===== src/rtl/tlc_pkg.sv =====
// Shared types and constants for the traffic phase sequencer: state encoding,
// one-hot lamp codes {red,yellow,green} and the default phase durations.
package tlc_pkg;

  typedef enum logic [2:0] {
    NS_GREEN  = 3'd0,
    NS_YELLOW = 3'd1,
    ALLRED_A  = 3'd2,
    EW_GREEN  = 3'd3,
    EW_YELLOW = 3'd4,
    ALLRED_B  = 3'd5,
    WALK      = 3'd6
  } state_t;

  localparam logic [2:0] LAMP_RED = 3'b100;
  localparam logic [2:0] LAMP_YEL = 3'b010;
  localparam logic [2:0] LAMP_GRN = 3'b001;

  localparam int DEF_GREEN_TIME  = 10;
  localparam int DEF_YELLOW_TIME = 3;
  localparam int DEF_ALLRED_TIME = 1;
  localparam int DEF_WALK_TIME   = 5;
  localparam int DEF_SHORT_GREEN = 3;
  localparam int DEF_CNT_W       = 6;

  // Direction whose green follows the next all-red / walk phase.
  localparam logic DIR_NS = 1'b0;
  localparam logic DIR_EW = 1'b1;

  function automatic int phase_duration(input state_t s, input int green_time,
                                        input int yellow_time, input int allred_time,
                                        input int walk_time);
    case (s)
      NS_GREEN, EW_GREEN:   phase_duration = green_time;
      NS_YELLOW, EW_YELLOW: phase_duration = yellow_time;
      WALK:                 phase_duration = walk_time;
      default:              phase_duration = allred_time;
    endcase
  endfunction

endpackage


===== src/rtl/phase_timer.sv =====
// Phase down-counter: loads a value, decrements on each enable tick while
// non-zero, and flags zero so the sequencer knows the phase is on its last tick.
module phase_timer #(
  parameter int              CNT_W      = 6,
  parameter logic [CNT_W-1:0] INIT_VALUE = '0
) (
  input  logic             clock,
  input  logic             reset_n,
  input  logic             enable,
  input  logic             load,
  input  logic [CNT_W-1:0] load_value,
  output logic [CNT_W-1:0] count,
  output logic             zero
);

  logic [CNT_W-1:0] count_reg;

  // A load always wins over a decrement on the same edge.
  always_ff @(posedge clock or negedge reset_n) begin
    if (!reset_n) begin
      count_reg <= INIT_VALUE;
    end else if (load) begin
      count_reg <= load_value;
    end else if (enable && (count_reg != '0)) begin
      count_reg <= count_reg - 1'b1;
    end
  end

  assign count = count_reg;
  assign zero  = (count_reg == '0);

endmodule


===== src/rtl/traffic_phase_fsm.sv =====
// Traffic-light phase sequencer driven by the 1 Hz Divider tick, with latched
// pedestrian requests. Define TLC_PED_SHORTEN_EN to cut a green short on request.
module traffic_phase_fsm
  import tlc_pkg::*;
#(
  parameter int GREEN_TIME  = DEF_GREEN_TIME,
  parameter int YELLOW_TIME = DEF_YELLOW_TIME,
  parameter int ALLRED_TIME = DEF_ALLRED_TIME,
  parameter int WALK_TIME   = DEF_WALK_TIME,
  parameter int SHORT_GREEN = DEF_SHORT_GREEN,
  parameter int CNT_W       = DEF_CNT_W
) (
  input  logic             clock,
  input  logic             reset_n,
  input  logic             enable,
  input  logic             ped_request,
  output logic [2:0]       ns_light,
  output logic [2:0]       ew_light,
  output logic             walk,
  output logic             ped_pending,
  output logic [CNT_W-1:0] seconds_left,
  output logic             timer_reset
);

  if (GREEN_TIME < 1 || YELLOW_TIME < 1 || ALLRED_TIME < 1 || WALK_TIME < 1 ||
      GREEN_TIME > 2**CNT_W || YELLOW_TIME > 2**CNT_W ||
      ALLRED_TIME > 2**CNT_W || WALK_TIME > 2**CNT_W) begin : g_bad_duration
    $error("traffic_phase_fsm: phase durations must be >=1 and fit in CNT_W bits");
  end
  if (SHORT_GREEN < 1 || SHORT_GREEN > GREEN_TIME) begin : g_bad_short_green
    $error("traffic_phase_fsm: SHORT_GREEN must lie in 1..GREEN_TIME");
  end

  state_t           state_reg, state_next;
  logic             next_dir_reg, next_dir_next;
  logic             ped_pending_reg, ped_pending_next;
  logic             timer_reset_reg;
  logic             phase_done;
  logic             timer_load;
  logic [CNT_W-1:0] timer_load_value;
  logic [CNT_W-1:0] cnt;
  logic             cnt_zero;

  phase_timer #(
    .CNT_W      (CNT_W),
    .INIT_VALUE (CNT_W'(ALLRED_TIME - 1))
  ) u_phase_timer (
    .clock      (clock),
    .reset_n    (reset_n),
    .enable     (enable),
    .load       (timer_load),
    .load_value (timer_load_value),
    .count      (cnt),
    .zero       (cnt_zero)
  );

  assign phase_done = enable && cnt_zero;

  always_comb begin
    state_next    = state_reg;
    next_dir_next = next_dir_reg;
    if (phase_done) begin
      case (state_reg)
        NS_GREEN:  state_next = NS_YELLOW;
        NS_YELLOW: state_next = ALLRED_A;
        ALLRED_A: begin
          next_dir_next = DIR_EW;
          state_next    = ped_pending_reg ? WALK : EW_GREEN;
        end
        EW_GREEN:  state_next = EW_YELLOW;
        EW_YELLOW: state_next = ALLRED_B;
        ALLRED_B: begin
          next_dir_next = DIR_NS;
          state_next    = ped_pending_reg ? WALK : NS_GREEN;
        end
        WALK:      state_next = (next_dir_reg == DIR_EW) ? EW_GREEN : NS_GREEN;
        default:   state_next = ALLRED_B;
      endcase
    end
  end

  always_comb begin
    timer_load       = phase_done;
    timer_load_value = CNT_W'(phase_duration(state_next, GREEN_TIME, YELLOW_TIME,
                                             ALLRED_TIME, WALK_TIME) - 1);
`ifdef TLC_PED_SHORTEN_EN
    // Silent reload: the Divider is not realigned, so no timer_reset here.
    if (!phase_done && ped_pending_reg && (state_reg == NS_GREEN || state_reg == EW_GREEN) &&
        (cnt > CNT_W'(SHORT_GREEN - 1))) begin
      timer_load       = 1'b1;
      timer_load_value = CNT_W'(SHORT_GREEN - 1);
    end
`endif
  end

  always_comb begin
    ped_pending_next = ped_pending_reg;
    if (phase_done && state_next == WALK) begin
      ped_pending_next = 1'b0;
    end else if (ped_request && state_reg != WALK) begin
      ped_pending_next = 1'b1;
    end
  end

  always_ff @(posedge clock or negedge reset_n) begin
    if (!reset_n) begin
      state_reg       <= ALLRED_B;
      next_dir_reg    <= DIR_NS;
      ped_pending_reg <= 1'b0;
      timer_reset_reg <= 1'b0;
    end else begin
      state_reg       <= state_next;
      next_dir_reg    <= next_dir_next;
      ped_pending_reg <= ped_pending_next;
      timer_reset_reg <= phase_done;
    end
  end

  always_comb begin
    ns_light = LAMP_RED;
    ew_light = LAMP_RED;
    walk     = 1'b0;
    case (state_reg)
      NS_GREEN:  ns_light = LAMP_GRN;
      NS_YELLOW: ns_light = LAMP_YEL;
      EW_GREEN:  ew_light = LAMP_GRN;
      EW_YELLOW: ew_light = LAMP_YEL;
      WALK:      walk     = 1'b1;
      default:   ;
    endcase
  end

  assign ped_pending  = ped_pending_reg;
  assign seconds_left = cnt;
  assign timer_reset  = timer_reset_reg;

endmodule

===== config.mk =====
export PLATFORM = asap7
export DESIGN_NAME = traffic_phase_fsm
export DESIGN_NICKNAME = d
export VERILOG_FILES = /design/src/rtl/tlc_pkg.sv /design/src/rtl/phase_timer.sv /design/src/rtl/traffic_phase_fsm.sv
export SDC_FILE = /design/constraint.sdc
export NUM_CORES = 1
export LEC_CHECK = 0
export BUFFER_PORTS_ARGS = -buffer_cell BUFx2_ASAP7_75t_R
export CAP_MARGIN = 20
export CORE_ASPECT_RATIO = 1.2
export CORE_MARGIN = 2
export CORE_UTILIZATION = 32
export CORNER = WC
export CTS_BUF_LIST = BUFx8_ASAP7_75t_R
export CTS_CLUSTER_SIZE = 10
export DETAILED_ROUTE_END_ITERATION = 7
export PLACE_DENSITY = 0.6
export SLEW_MARGIN = 5
export SYNTH_ARGS = -nofsm -noshare
export SYNTH_HDL_FRONTEND = slang
export SYNTH_SLANG_ARGS = --single-unit

===== constraint.sdc =====
# times in ps, capacitances in fF
create_clock -name clock -period 385 [get_ports clock]
set_input_delay 77 -clock clock [delete_from_list [all_inputs] [get_ports clock]]
set_output_delay 77 -clock clock [all_outputs]
set_load 2 [all_outputs]

**After elaboration in Yosys (flattened, before gate mapping)**

Cells that the tools add are included.

- Add/subtract/negate cells: 2
- Equality and inequality tests: 11
- Muxes and demuxes: 14
- Reductions and logical operators: 14

Operators by type and width:

| operator | number |
|---|---|
| 3-bit one-hot mux with 6 select lines | 1 |
| 3-bit equality test (second input constant) | 5 |
| 6-bit 2-to-1 mux | 2 |
| 3-bit one-hot mux with 2 select lines | 2 |
| 4-bit one-hot mux with 3 select lines | 1 |
| 3-bit by 2-bit equality test with 1-bit output (second input constant) | 3 |
| 3-bit 2-to-1 mux | 3 |
| 3-bit by 1-bit equality test with 1-bit output (second input constant) | 2 |
| 3-bit logical NOT | 2 |
| 6-bit logical NOT | 1 |
| 2-bit nonzero test | 3 |
| 6-bit nonzero test | 1 |
| 6-bit by 1-bit subtractor with 6-bit output (second input constant) | 1 |
| 6-bit by 2-bit subtractor with 6-bit output (second input constant) | 1 |
| 1-bit logical AND | 4 |
| 2-bit OR reduction | 2 |
| 1-bit 2-to-1 mux | 3 |
| 3-bit != test (second input constant) | 1 |
| 2-bit 2-to-1 mux | 1 |
| 1-bit one-hot mux with 2 select lines | 1 |
| 2-bit AND reduction | 1 |

- Register bits after elaboration: 12
- Input bits: 4
- Output and inout port bits: 15
- Logic and storage cells: 46

**Logic depth before layout (Yosys ltp)**

Gate-level depths: netlist (run 1).

- Depth in word-level cells: 8
- Gate-level depth with buffers: 7

**Cells and area by module**

From an unflattened synthesis (run 1), not the netlist that was laid out.

- Cells, all modules: 110
- Area total of the unflattened synthesis: 14.055 um^2

By module, submodules not included:

| module | instances | cells an instance | area an instance (um^2) | seq. area each (um^2) |
|---|---|---|---|---|
| traffic_phase_fsm | 1 | 68 | 8.034 | 2.274 |
| phase_timer | 1 | 42 | 6.022 | 2.274 |

**Worst setup path before layout (run 1)**

OpenSTA, ideal clock, no wires.

- Path kind: reg2reg
- Start: register u_phase_timer.count_reg[0] (netlist: u_phase_timer.count[0])
- End: register u_phase_timer.count_reg[2] (netlist: u_phase_timer.count[2])
- Library setup time: 33.0 ps
- Arrival: 363.1 ps
- Required time: 352.0 ps
- Path slack: -11.1 ps
- Cell stages (with the launch flop): 8
- Buffers on the path: 1
- Cells stage by stage: DFFASRHQNx1 -> AND4x2 -> AND3x4 -> NAND2x2 -> INVx8 -> AND2x4 -> AO32x1 -> BUFx3

- Longest elaborated chain between the ends: 8
- Elaborated cells between the ends (all ways): 18
- Classes of those cells: add/sub (2); eq/ne (4); mux (4); reduce/logical (8)

RTL lines:

| what | line | text |
|---|---|---|
| start, declared | phase_timer.sv:16 | `logic [CNT_W-1:0] count_reg;` |
| start signal, assigned | phase_timer.sv:23 | `count_reg <= load_value;` |
| start signal, assigned | phase_timer.sv:25 | `count_reg <= count_reg - 1'b1;` |
| 6-bit logical NOT * | phase_timer.sv:30 | `assign zero = (count_reg == '0);` |
| 1-bit logical AND * | traffic_phase_fsm.sv:57 | `assign phase_done = enable && cnt_zero;` |
| named net phase_done | traffic_phase_fsm.sv:38 | `logic phase_done;` |
| 3-bit 2-to-1 mux | traffic_phase_fsm.sv:62 | `if (phase_done) begin` |
| 3-bit by 1-bit equality test with 1-bit output, or another cell as far along | tlc_pkg.sv:33 | `case (s)` |
| 2-bit OR reduction | tlc_pkg.sv:33 |  |
| 4-bit one-hot mux with 3 select lines | tlc_pkg.sv:33 |  |
| 6-bit by 2-bit subtractor with 6-bit output | traffic_phase_fsm.sv:85 | `ALLRED_TIME, WALK_TIME) - 1);` |
| 6-bit 2-to-1 mux | phase_timer.sv:22 | `end else if (load) begin` |

The timed path passes the listed nets; every way through them passes the cells marked *. The select of a mux whose other input is x is not followed.
A chain may end at the register's enable or synchronous reset.

**Final worst setup path (run 1)**

- Start: register state_reg[1]
- End: output ew_light[2]

- Longest elaborated chain between the ends: 2
- Elaborated cells between the ends (all ways): 3
- Classes of those cells: eq/ne (2); mux (1)

RTL lines:

| what | line | text |
|---|---|---|
| start, declared | traffic_phase_fsm.sv:34 | `state_t state_reg, state_next;` |
| start signal, assigned | traffic_phase_fsm.sv:112 | `state_reg <= state_next;` |
| 3-bit equality test / 3-bit by 2-bit equality test with 1-bit output (equally long branches) | traffic_phase_fsm.sv:123 | `case (state_reg)` |
| 3-bit one-hot mux with 2 select lines * | traffic_phase_fsm.sv:123 |  |
| end, declared | traffic_phase_fsm.sv:18 | `output logic [2:0] ew_light,` |

Every way passes the cells marked *; elsewhere a longest branch is shown, timed or not.

==> reports/summary.txt, run 1 <==
Worst-margin pin slew -> 92.66 ps
Io pins -> 19
CTS tree -> built
First-iteration detailed-routing DRC count -> 33
Nets -> 137
Max Buffers Root-to-Sink -> 2
Critical path's largest stage delay -> 105 ps
Logic pwr share -> 54.0%
WP depth -> 5
Cell taking the most area after synthesis -> DFFASRHQNx1
First-pass GRT wire length -> 402 um
Routed Antenna Nets -> 0
CTS root buf -> BUFx8
Net Sw Frac -> 36.30%
CP Class -> reg2out
CP cell instances -> INVx1, BUFx3, AND3x1, NOR2x1, BUFx3
Buf/Inv on CP -> 3
Fin crit period -> 397.2 ps
Chip Width -> 9.583 um
WL M3 -> 114 um
Post-layout instance area -> 16.55 um2
Ys Warns -> 1
Via count -> 893
Status -> finished, violations left
P_int -> 119.8 uW
Worst hold slack -> 21.99 ps
Syn Inst Count -> 90
Crit. Startpoint -> state_reg[1]$_DFF_PN0_
Fmax -> 2.518 GHz
Total track usage -> 3.073%
Routed length on M2 -> 99 um
Initial core utilization -> 33.54%
Clk network pwr share -> 19.8%
CP dominant cell by count -> BUFx3
Crit path max-delay family -> flip-flops
Flop pwr share -> 26.3%
Fill count -> 196
Setup WS post-layout -> -12.15 ps
Reg-to-Reg End -> u_phase_timer.count[0]$_DFFE_PN0P_
Dpl cell area -> 15.56 um2
Synthesized area -> 11.97 um2
Crit path arrival time -> 320 ps
Slowest stage cell on the critical path -> DFFASRHQNx1
Post-Syn Area per Cell -> 0.1330 um2
Finish-stage setup viols -> 1
Synth top area share -> 38.00%
Most frequent cell after synthesis -> INVx1
Die Area -> 102.5 um2
Top cells by area, synth -> DFFASRHQNx1 38%, INVx1 5.5%, AO21x1 4.4%, XNOR2x2 4.0%, AOI21x1 3.9%
Reg2reg path depth -> 6
Clk sinks -> 12
VDD IR-drop max -> 0.004960 V
Total CTS buffers -> 3
WL/cell -> 1.367 um
Pin count of the biggest net entering global routing -> 13
Final GP Congestion -> 0.5347
Input/output buffers -> 18
Num rows -> 24
DRT Pass-1 Iters -> 2
Number of global-route vias before repair -> 869
Fraction of layout instances using a drive strength above 1 -> 43.94%
Unique masters post-synth -> 29
Crit path max fanout -> 3
Worst Setup Start Kind -> flip-flop
Area growth, synth to finish -> 38.25%
Area of the core -> 35.69 um2
CP Capture Type -> output pin
Clock transition at path regs -> 18 ps
Number of vias per cell -> 4.961
H-tree Lvls -> 1
Final Hold Fails -> 0
RSZ-0062 raised after global routing -> yes
Worst EP required -> 308 ps
Drt drc -> 0
Chip height -> 10.70 um
Setup WS pre-CTS -> 11.76 ps
Clk Latency, worst-skew pair -> 60 ps
Main synth FF type -> DFFASRHQNx1
Sw power -> 68.39 uW
Ys async rst share -> 100.0%
#FFs+latches synth -> 12
Slew Limit Headroom -> 71.04%
Worst hold path type -> in2async
Max Cap Viol -> 0
Critical Path Sink -> ew_light[2]
Power density over the cells -> 11,380 nW/um2
M4 Wirelength -> 29 um
Flip-flop count of the largest register after layout -> 6
Sequential element share of the synthesized area -> 38.00%
Failing checks -> setup timing
Final period utilization -> 103.2%
Final Skew -> 2.187 ps
Final wirelength -> 246 um
Startpoint of the worst register-to-register path -> state_reg[2]$_DFF_PN1_
LEAKAGE -> 195.4 nW
Total power -> 188.4 uW
Total gr overflow -> 0
Slew Limit Fails -> 0
Most common library cells after synthesis -> 15 x INVx1, 12 x DFFASRHQNx1, 6 x AO21x1
Hold_buf cts -> 0
R2R setup slack -> 9 ps
Detailed placement HPWL -> 204.6 um
Antenna Cells -> 0
[metrics by stage]
stage | util [%] | std cells | setup TNS, ps
floorplan | - | 101 | -11.08
global placement | 43.59 | 173 | 0
detailed placement | 43.59 | 173 | 0
CTS | 46.32 | 180 | -11.72
global route | 46.36 | 180 | -40.84
finish | 46.36 | 180 | -12.15
[final cells by class]
type                    count  area (um2)  share of cell area, %
multi-input cells          53       5.963                  36.04
flip-flops and latches     12       4.549                  27.49
repair buffers             34       2.537                  15.33
well taps                  48       1.400                  8.458
inverters                  17      0.8748                  5.286
clock buffers               4      0.6998                  4.229
tie cells                  12      0.5249                  3.172
[worst register-to-register path, stage delays in order (launching register included)]
cell and delay, ps:
DFFASRHQNx1 112, BUFx2 49, AO21x1 31, AO32x1 52, INVx2 26, OR3x1 30, AND4x1 45
[metal layers]
metal | GRT usage, % | part of all wire (%)
M4 | 2.222 | 12
M6 | 0 | 0
M7 | 0 | 0
M5 | 0.7249 | 1.2
M3 | 5.667 | 46
M2 | 6.450 | 40
[worst min path at each step]
stage                                              end  slack (ps)  startpoint
finish              u_phase_timer.count[4]$_DFFE_PN0P_          22     reset_n
floorplan                       state_reg[0]$_DFF_PN1_          34     reset_n
global route        u_phase_timer.count[5]$_DFFE_PN0P_          23     reset_n
global placement    u_phase_timer.count[3]$_DFFE_PN0P_          91     reset_n
detailed placement  u_phase_timer.count[4]$_DFFE_PN0P_          92     reset_n
CTS                 u_phase_timer.count[5]$_DFFE_PN0P_          22     reset_n
[power by group through the flow]
stage               Sequential (mW)  Combinational, mW  Clock [mW]
floorplan                    0.0517             0.0724           0
global placement             0.0510             0.0980           0
detailed placement           0.0511             0.0985           0
CTS                          0.0498              0.103      0.0379
global route                 0.0505              0.108      0.0386
finish                       0.0495              0.102      0.0373
[timing repair]
item / 4_1_cts / 5_1_grt
pin swaps: 1 / 0
setup buffers: 5 / 0
endpoints found under the setup margin: 5 / 4
resized for setup: 3 / 1
endpoints found under the hold margin: 0 / 0
[placed cells by master, fill, tap and decap left out, types with 3 or more instances in the layout]
master        n
AND3x1        5
AO21x1        6
AO32x1        3
AOI21x1       4
BUFx2        30
BUFx3         4
BUFx8         4
DFFASRHQNx1  12
INVx1        14
NAND2x1       5
NOR2x1        4
OA211x2       3
OAI21x1       3
OR3x1         3
TIEHIx1      12
XNOR2x2       3
[logic make-up (layout without fill, tap and decap cells)]
| kind of cell | count (synthesis) | count (layout) | share of synthesized area [%] |
|---|---|---|---|
| AOI/OAI and AO/OA | 23 | 23 | 22.41 |
| other | 1 | 12 | 0.3654 |
| and+or+nand+nor | 25 | 25 | 20.58 |
| buffers and inverters | 24 | 55 | 11.81 |
| DFF | 12 | 12 | 38.00 |
| xor gates and xnor gates | 5 | 5 | 6.821 |
(Power assumes the default switching activity.)
==> run 2: changes to the inputs <==
- ABC_AREA: unset -> 1
- PLACE_DENSITY: 0.6 -> 0.59
- TNS_END_PERCENT: unset -> 10
==> run 2 against run 1 <==
The flow still finishes with violations (setup timing). Critical path depth grew 4. Sequential share of layout area shrank 5.0 points. Non-clock buffer count rose by 11. First-iteration DRC count decreased by 67%. Setup slack lost 2.7 ps. Fmax is 0.67% lower. Combinational power increased by 55%. Via count up 24%. Count of clock-buffer cells in the layout unchanged. Largest cell class unchanged.
==> reports/summary.txt, run 2 <==
Finish-stage setup viols -> 8 (was 1)
Fin crit period -> 399.8 ps (was 397.2 ps)
Clk sinks -> 12 (unchanged)
Slowest stage cell on the critical path -> DFFASRHQNx1 (unchanged)
Die Area -> 113.5 um2 (was 102.5 um2)
Sw power -> 109.7 uW (was 68.39 uW)
Multi-input gate area -> 8.092 um2 (was 5.963 um2)
Total gr overflow -> 0 (unchanged)
Flop pwr share -> 18.9% (was 26.3%)
Max Cap Viol -> 0 (unchanged)
Nets -> 173 (was 137)
Critical path's largest stage delay -> 109 ps (was 105 ps)
Clk Latency, worst-skew pair -> 61 ps (was 60 ps)
XOR/XNOR Fraction of Synth Area -> 0% (was 6.821%)
Pin count of the biggest net entering global routing -> 13 (unchanged)
#FFs+latches synth -> 12 (unchanged)
Total power -> 242.3 uW (was 188.4 uW)
Synth top area share -> 32.20% (was 38.00%)
CTS root buf -> BUFx8 (unchanged)
Num rows -> 26 (was 24)
Fraction of layout instances using a drive strength above 1 -> 41.07% (was 43.94%)
VDD IR-drop max -> 0.002128 V (was 0.004960 V)
Worst Setup Start Kind -> flip-flop (unchanged)
Total CTS buffers -> 3 (unchanged)
Via count -> 1,105 (was 893)
Area of the core -> 42.08 um2 (was 35.69 um2)
Sequential element share of the synthesized area -> 32.20% (was 38.00%)
Top cells by area, synth -> DFFASRHQNx1 32%, AOI21x1 9.1%, NOR2x1 8.7%, NAND2x1 6.8%, INVx1 5.6% (was DFFASRHQNx1 38%, INVx1 5.5%, AO21x1 4.4%, XNOR2x2 4.0%, AOI21x1 3.9%)
Buf/Inv on CP -> 2 (was 3)
Inst Count DP -> 210 (was 173)
Detailed placement HPWL -> 243.5 um (was 204.6 um)
Clk network pwr share -> 15.8% (was 19.8%)
Startpoint of the worst register-to-register path -> state_reg[0]$_DFF_PN1_ (was state_reg[2]$_DFF_PN1_)
Setup WS post-layout -> -14.84 ps (was -12.15 ps)
Power density over the cells -> 12,000 nW/um2 (was 11,380 nW/um2)
Worst hold path type -> in2async (unchanged)
Hold_buf cts -> 0 (unchanged)
Drt drc -> 0 (unchanged)
Worst-margin pin slew -> 88.86 ps (was 92.66 ps)
Most frequent cells in the layout -> 40 x BUFx2, 16 x INVx1, 13 x NOR2x1 (was 30 x BUFx2, 14 x INVx1, 12 x DFFASRHQNx1, 12 x TIEHIx1, 6 x AO21x1)
Reg-to-Reg End -> u_phase_timer.count[0]$_DFFE_PN0P_ (unchanged)
Chip Width -> 10.07 um (was 9.583 um)
Final wirelength -> 287 um (was 246 um)
Fill count -> 231 (was 196)
Ys Warns -> 1 (unchanged)
Unique masters post-synth -> 27 (was 29)
Net Sw Frac -> 45.29% (was 36.30%)
Non-Filler Instances -> 220 (was 180)
First-iteration detailed-routing DRC count -> 11 (was 33)
Status -> finished, violations left (unchanged)
Final Skew -> 1.906 ps (was 2.187 ps)
Synthesized area -> 14.13 um2 (was 11.97 um2)
LEAKAGE -> 223.4 nW (was 195.4 nW)
Routed Antenna Nets -> 0 (unchanged)
CP cell instances -> INVx3, NAND2x2, INVx2, NOR2x2, NOR3x1, AOI21x1, OR2x2, NAND2x2, AOI21x1 (was INVx1, BUFx3, AND3x1, NOR2x1, BUFx3)
Final period utilization -> 103.9% (was 103.2%)
Chip height -> 11.28 um (was 10.70 um)
Worst EP required -> 416 ps (was 308 ps)
Failing checks -> setup timing (unchanged)
Most common cell after layout, fill and taps aside -> BUFx2 (unchanged)
Crit path max-delay family -> simple AND/OR/NAND/NOR gates (was flip-flops)
WL/cell -> 1.305 um (was 1.367 um)
Number of vias per cell -> 5.023 (was 4.961)
CTS tree -> built (unchanged)
Total track usage -> 3.299% (was 3.073%)
Crit path max fanout -> 7 (was 3)
CP Class -> reg2reg (was reg2out)
Fmax -> 2.501 GHz (was 2.518 GHz)
Simple-gate area share of the yosys netlist -> 33.95% (was 20.58%)
Reg2reg path depth -> 9 (was 6)
Number of global-route vias before repair -> 1,021 (was 869)
First-pass GRT wire length -> 478 um (was 402 um)
Adder-Cell Fraction of Synth Area -> 0% (unchanged)
Main synth FF type -> DFFASRHQNx1 (unchanged)
Area growth, synth to finish -> 42.93% (was 38.25%)
DRT Pass-1 Iters -> 2 (unchanged)
Clock transition at path regs -> 18 ps (about the same)
Logic pwr share -> 65.3% (was 54.0%)
Initial core utilization -> 33.58% (was 33.54%)
Final GP Congestion -> 0.5040 (was 0.5347)
Io pins -> 19 (unchanged)
Max Buffers Root-to-Sink -> 2 (unchanged)
Area taken by flip-flops and latches -> 4.549 um2 (unchanged)
Slew Limit Fails -> 0 (unchanged)
Most common library cells after synthesis -> 18 x INVx1, 14 x NOR2x1, 12 x DFFASRHQNx1 (was 15 x INVx1, 12 x DFFASRHQNx1, 6 x AO21x1)
Most frequent cell after synthesis -> INVx1 (unchanged)
H-tree Lvls -> 1 (unchanged)
Slew Limit Headroom -> 72.23% (was 71.04%)
Cell taking the most area after synthesis -> DFFASRHQNx1 (unchanged)
Crit path arrival time -> 431 ps (was 320 ps)
WP depth -> 9 (was 5)
Post-Syn Area per Cell -> 0.1261 um2 (was 0.1330 um2)
Flip-flop count of the largest register after layout -> 6 (unchanged)
Compound-gate portion of the synthesized area -> 21.57% (was 22.41%)
CP Capture Type -> flip-flop (was output pin)
P_int -> 132.4 uW (was 119.8 uW)
Final Hold Fails -> 0 (unchanged)
RSZ-0062 raised after global routing -> yes (unchanged)
Syn Inst Count -> 112 (was 90)
Input/output buffers -> 18 (unchanged)
Largest family of logic cells by synthesized area -> simple AND/OR/NAND/NOR gates (was compound AO/OA/AOI/OAI gates)
Ys async rst share -> 100.0% (unchanged)
Antenna Cells -> 0 (unchanged)
R2R setup slack -> -15 ps (was 9 ps)
==> run 2: cells by family (layout without fill, tap and decap cells) <==
group / Yosys count / in the layout
simple gates: 45 / 45
flops: 12 / 12
compound gates: 27 / 27
other cells: 1 / 12
buf+inv: 27 / 72
==> run 2: power by group through the flow <==
stage                     Clock, mW  Sequential, mW  Combinational [mW]
final                        0.0383          0.0458               0.158
after global placement            0          0.0459               0.144
after global routing         0.0400          0.0462               0.167
after detailed placement          0          0.0462               0.146
after CTS                    0.0389          0.0454               0.159
after floorplan                   0          0.0446               0.107
==> run 2: layer usage <==
metal,wire length [um],share of wire [%],vias up,GRT usage (%)
M7,0,0,-,0
M6,0,0,0,0
M5,6,2.1,0,1.108
M4,32,11,8,1.553
M3,148,52,53,6.861
M2,100,35,594,6.445
M1,-,-,450,-
==> run 2: worst max path at each step <==
stage	slack [ps]	startpoint	endpoint
6_report	-15	state_reg[0]$_DFF_PN1_	u_phase_timer.count[0]$_DFFE_PN0P_
5_1_grt	-32	state_reg[0]$_DFF_PN1_	u_phase_timer.count[0]$_DFFE_PN0P_
4_1_cts	-14	state_reg[0]$_DFF_PN1_	u_phase_timer.count[1]$_DFFE_PN0P_
3_5_place_dp	-26	state_reg[0]$_DFF_PN1_	u_phase_timer.count[0]$_DFFE_PN0P_
3_3_place_gp	-21	state_reg[0]$_DFF_PN1_	u_phase_timer.count[0]$_DFFE_PN0P_
2_1_floorplan	-23	u_phase_timer.count[1]$_DFFE_PN0P_	u_phase_timer.count[0]$_DFFE_PN0P_
==> run 2: layout make-up <==
type / count / area share, %
repair buffers: 45 / 17.76
multi-input cells: 72 / 40.07
flip-flops and latches: 12 / 22.53
well taps: 52 / 7.509
tie cells: 12 / 2.599
clock buffers: 4 / 3.466
inverters: 23 / 6.065
==> run 2: what timing repair did <==
item	in CTS	in global routing
setup buffers	6	0
gates resized for setup	3	1
endpoints found under the setup margin	10	11
pin swaps	6	0
==> run 2: metrics by stage <==
step | util [%] | setup TNS [ps] | cell area, um2 | setup slack (ps) | hold slack, ps
2_1_floorplan | - | -75.06 | 14.76 | -22.54 | 34.16
3_3_place_gp | 44.56 | -59.01 | 18.75 | -21.10 | 91.96
3_5_place_dp | 44.56 | -89.29 | 18.75 | -25.73 | 91.88
4_1_cts | 47.85 | -72.48 | 20.14 | -13.84 | 21.26
5_1_grt | 47.99 | -194.0 | 20.19 | -31.77 | 21.23
6_report | 47.99 | -75.14 | 20.19 | -14.84 | 21.24
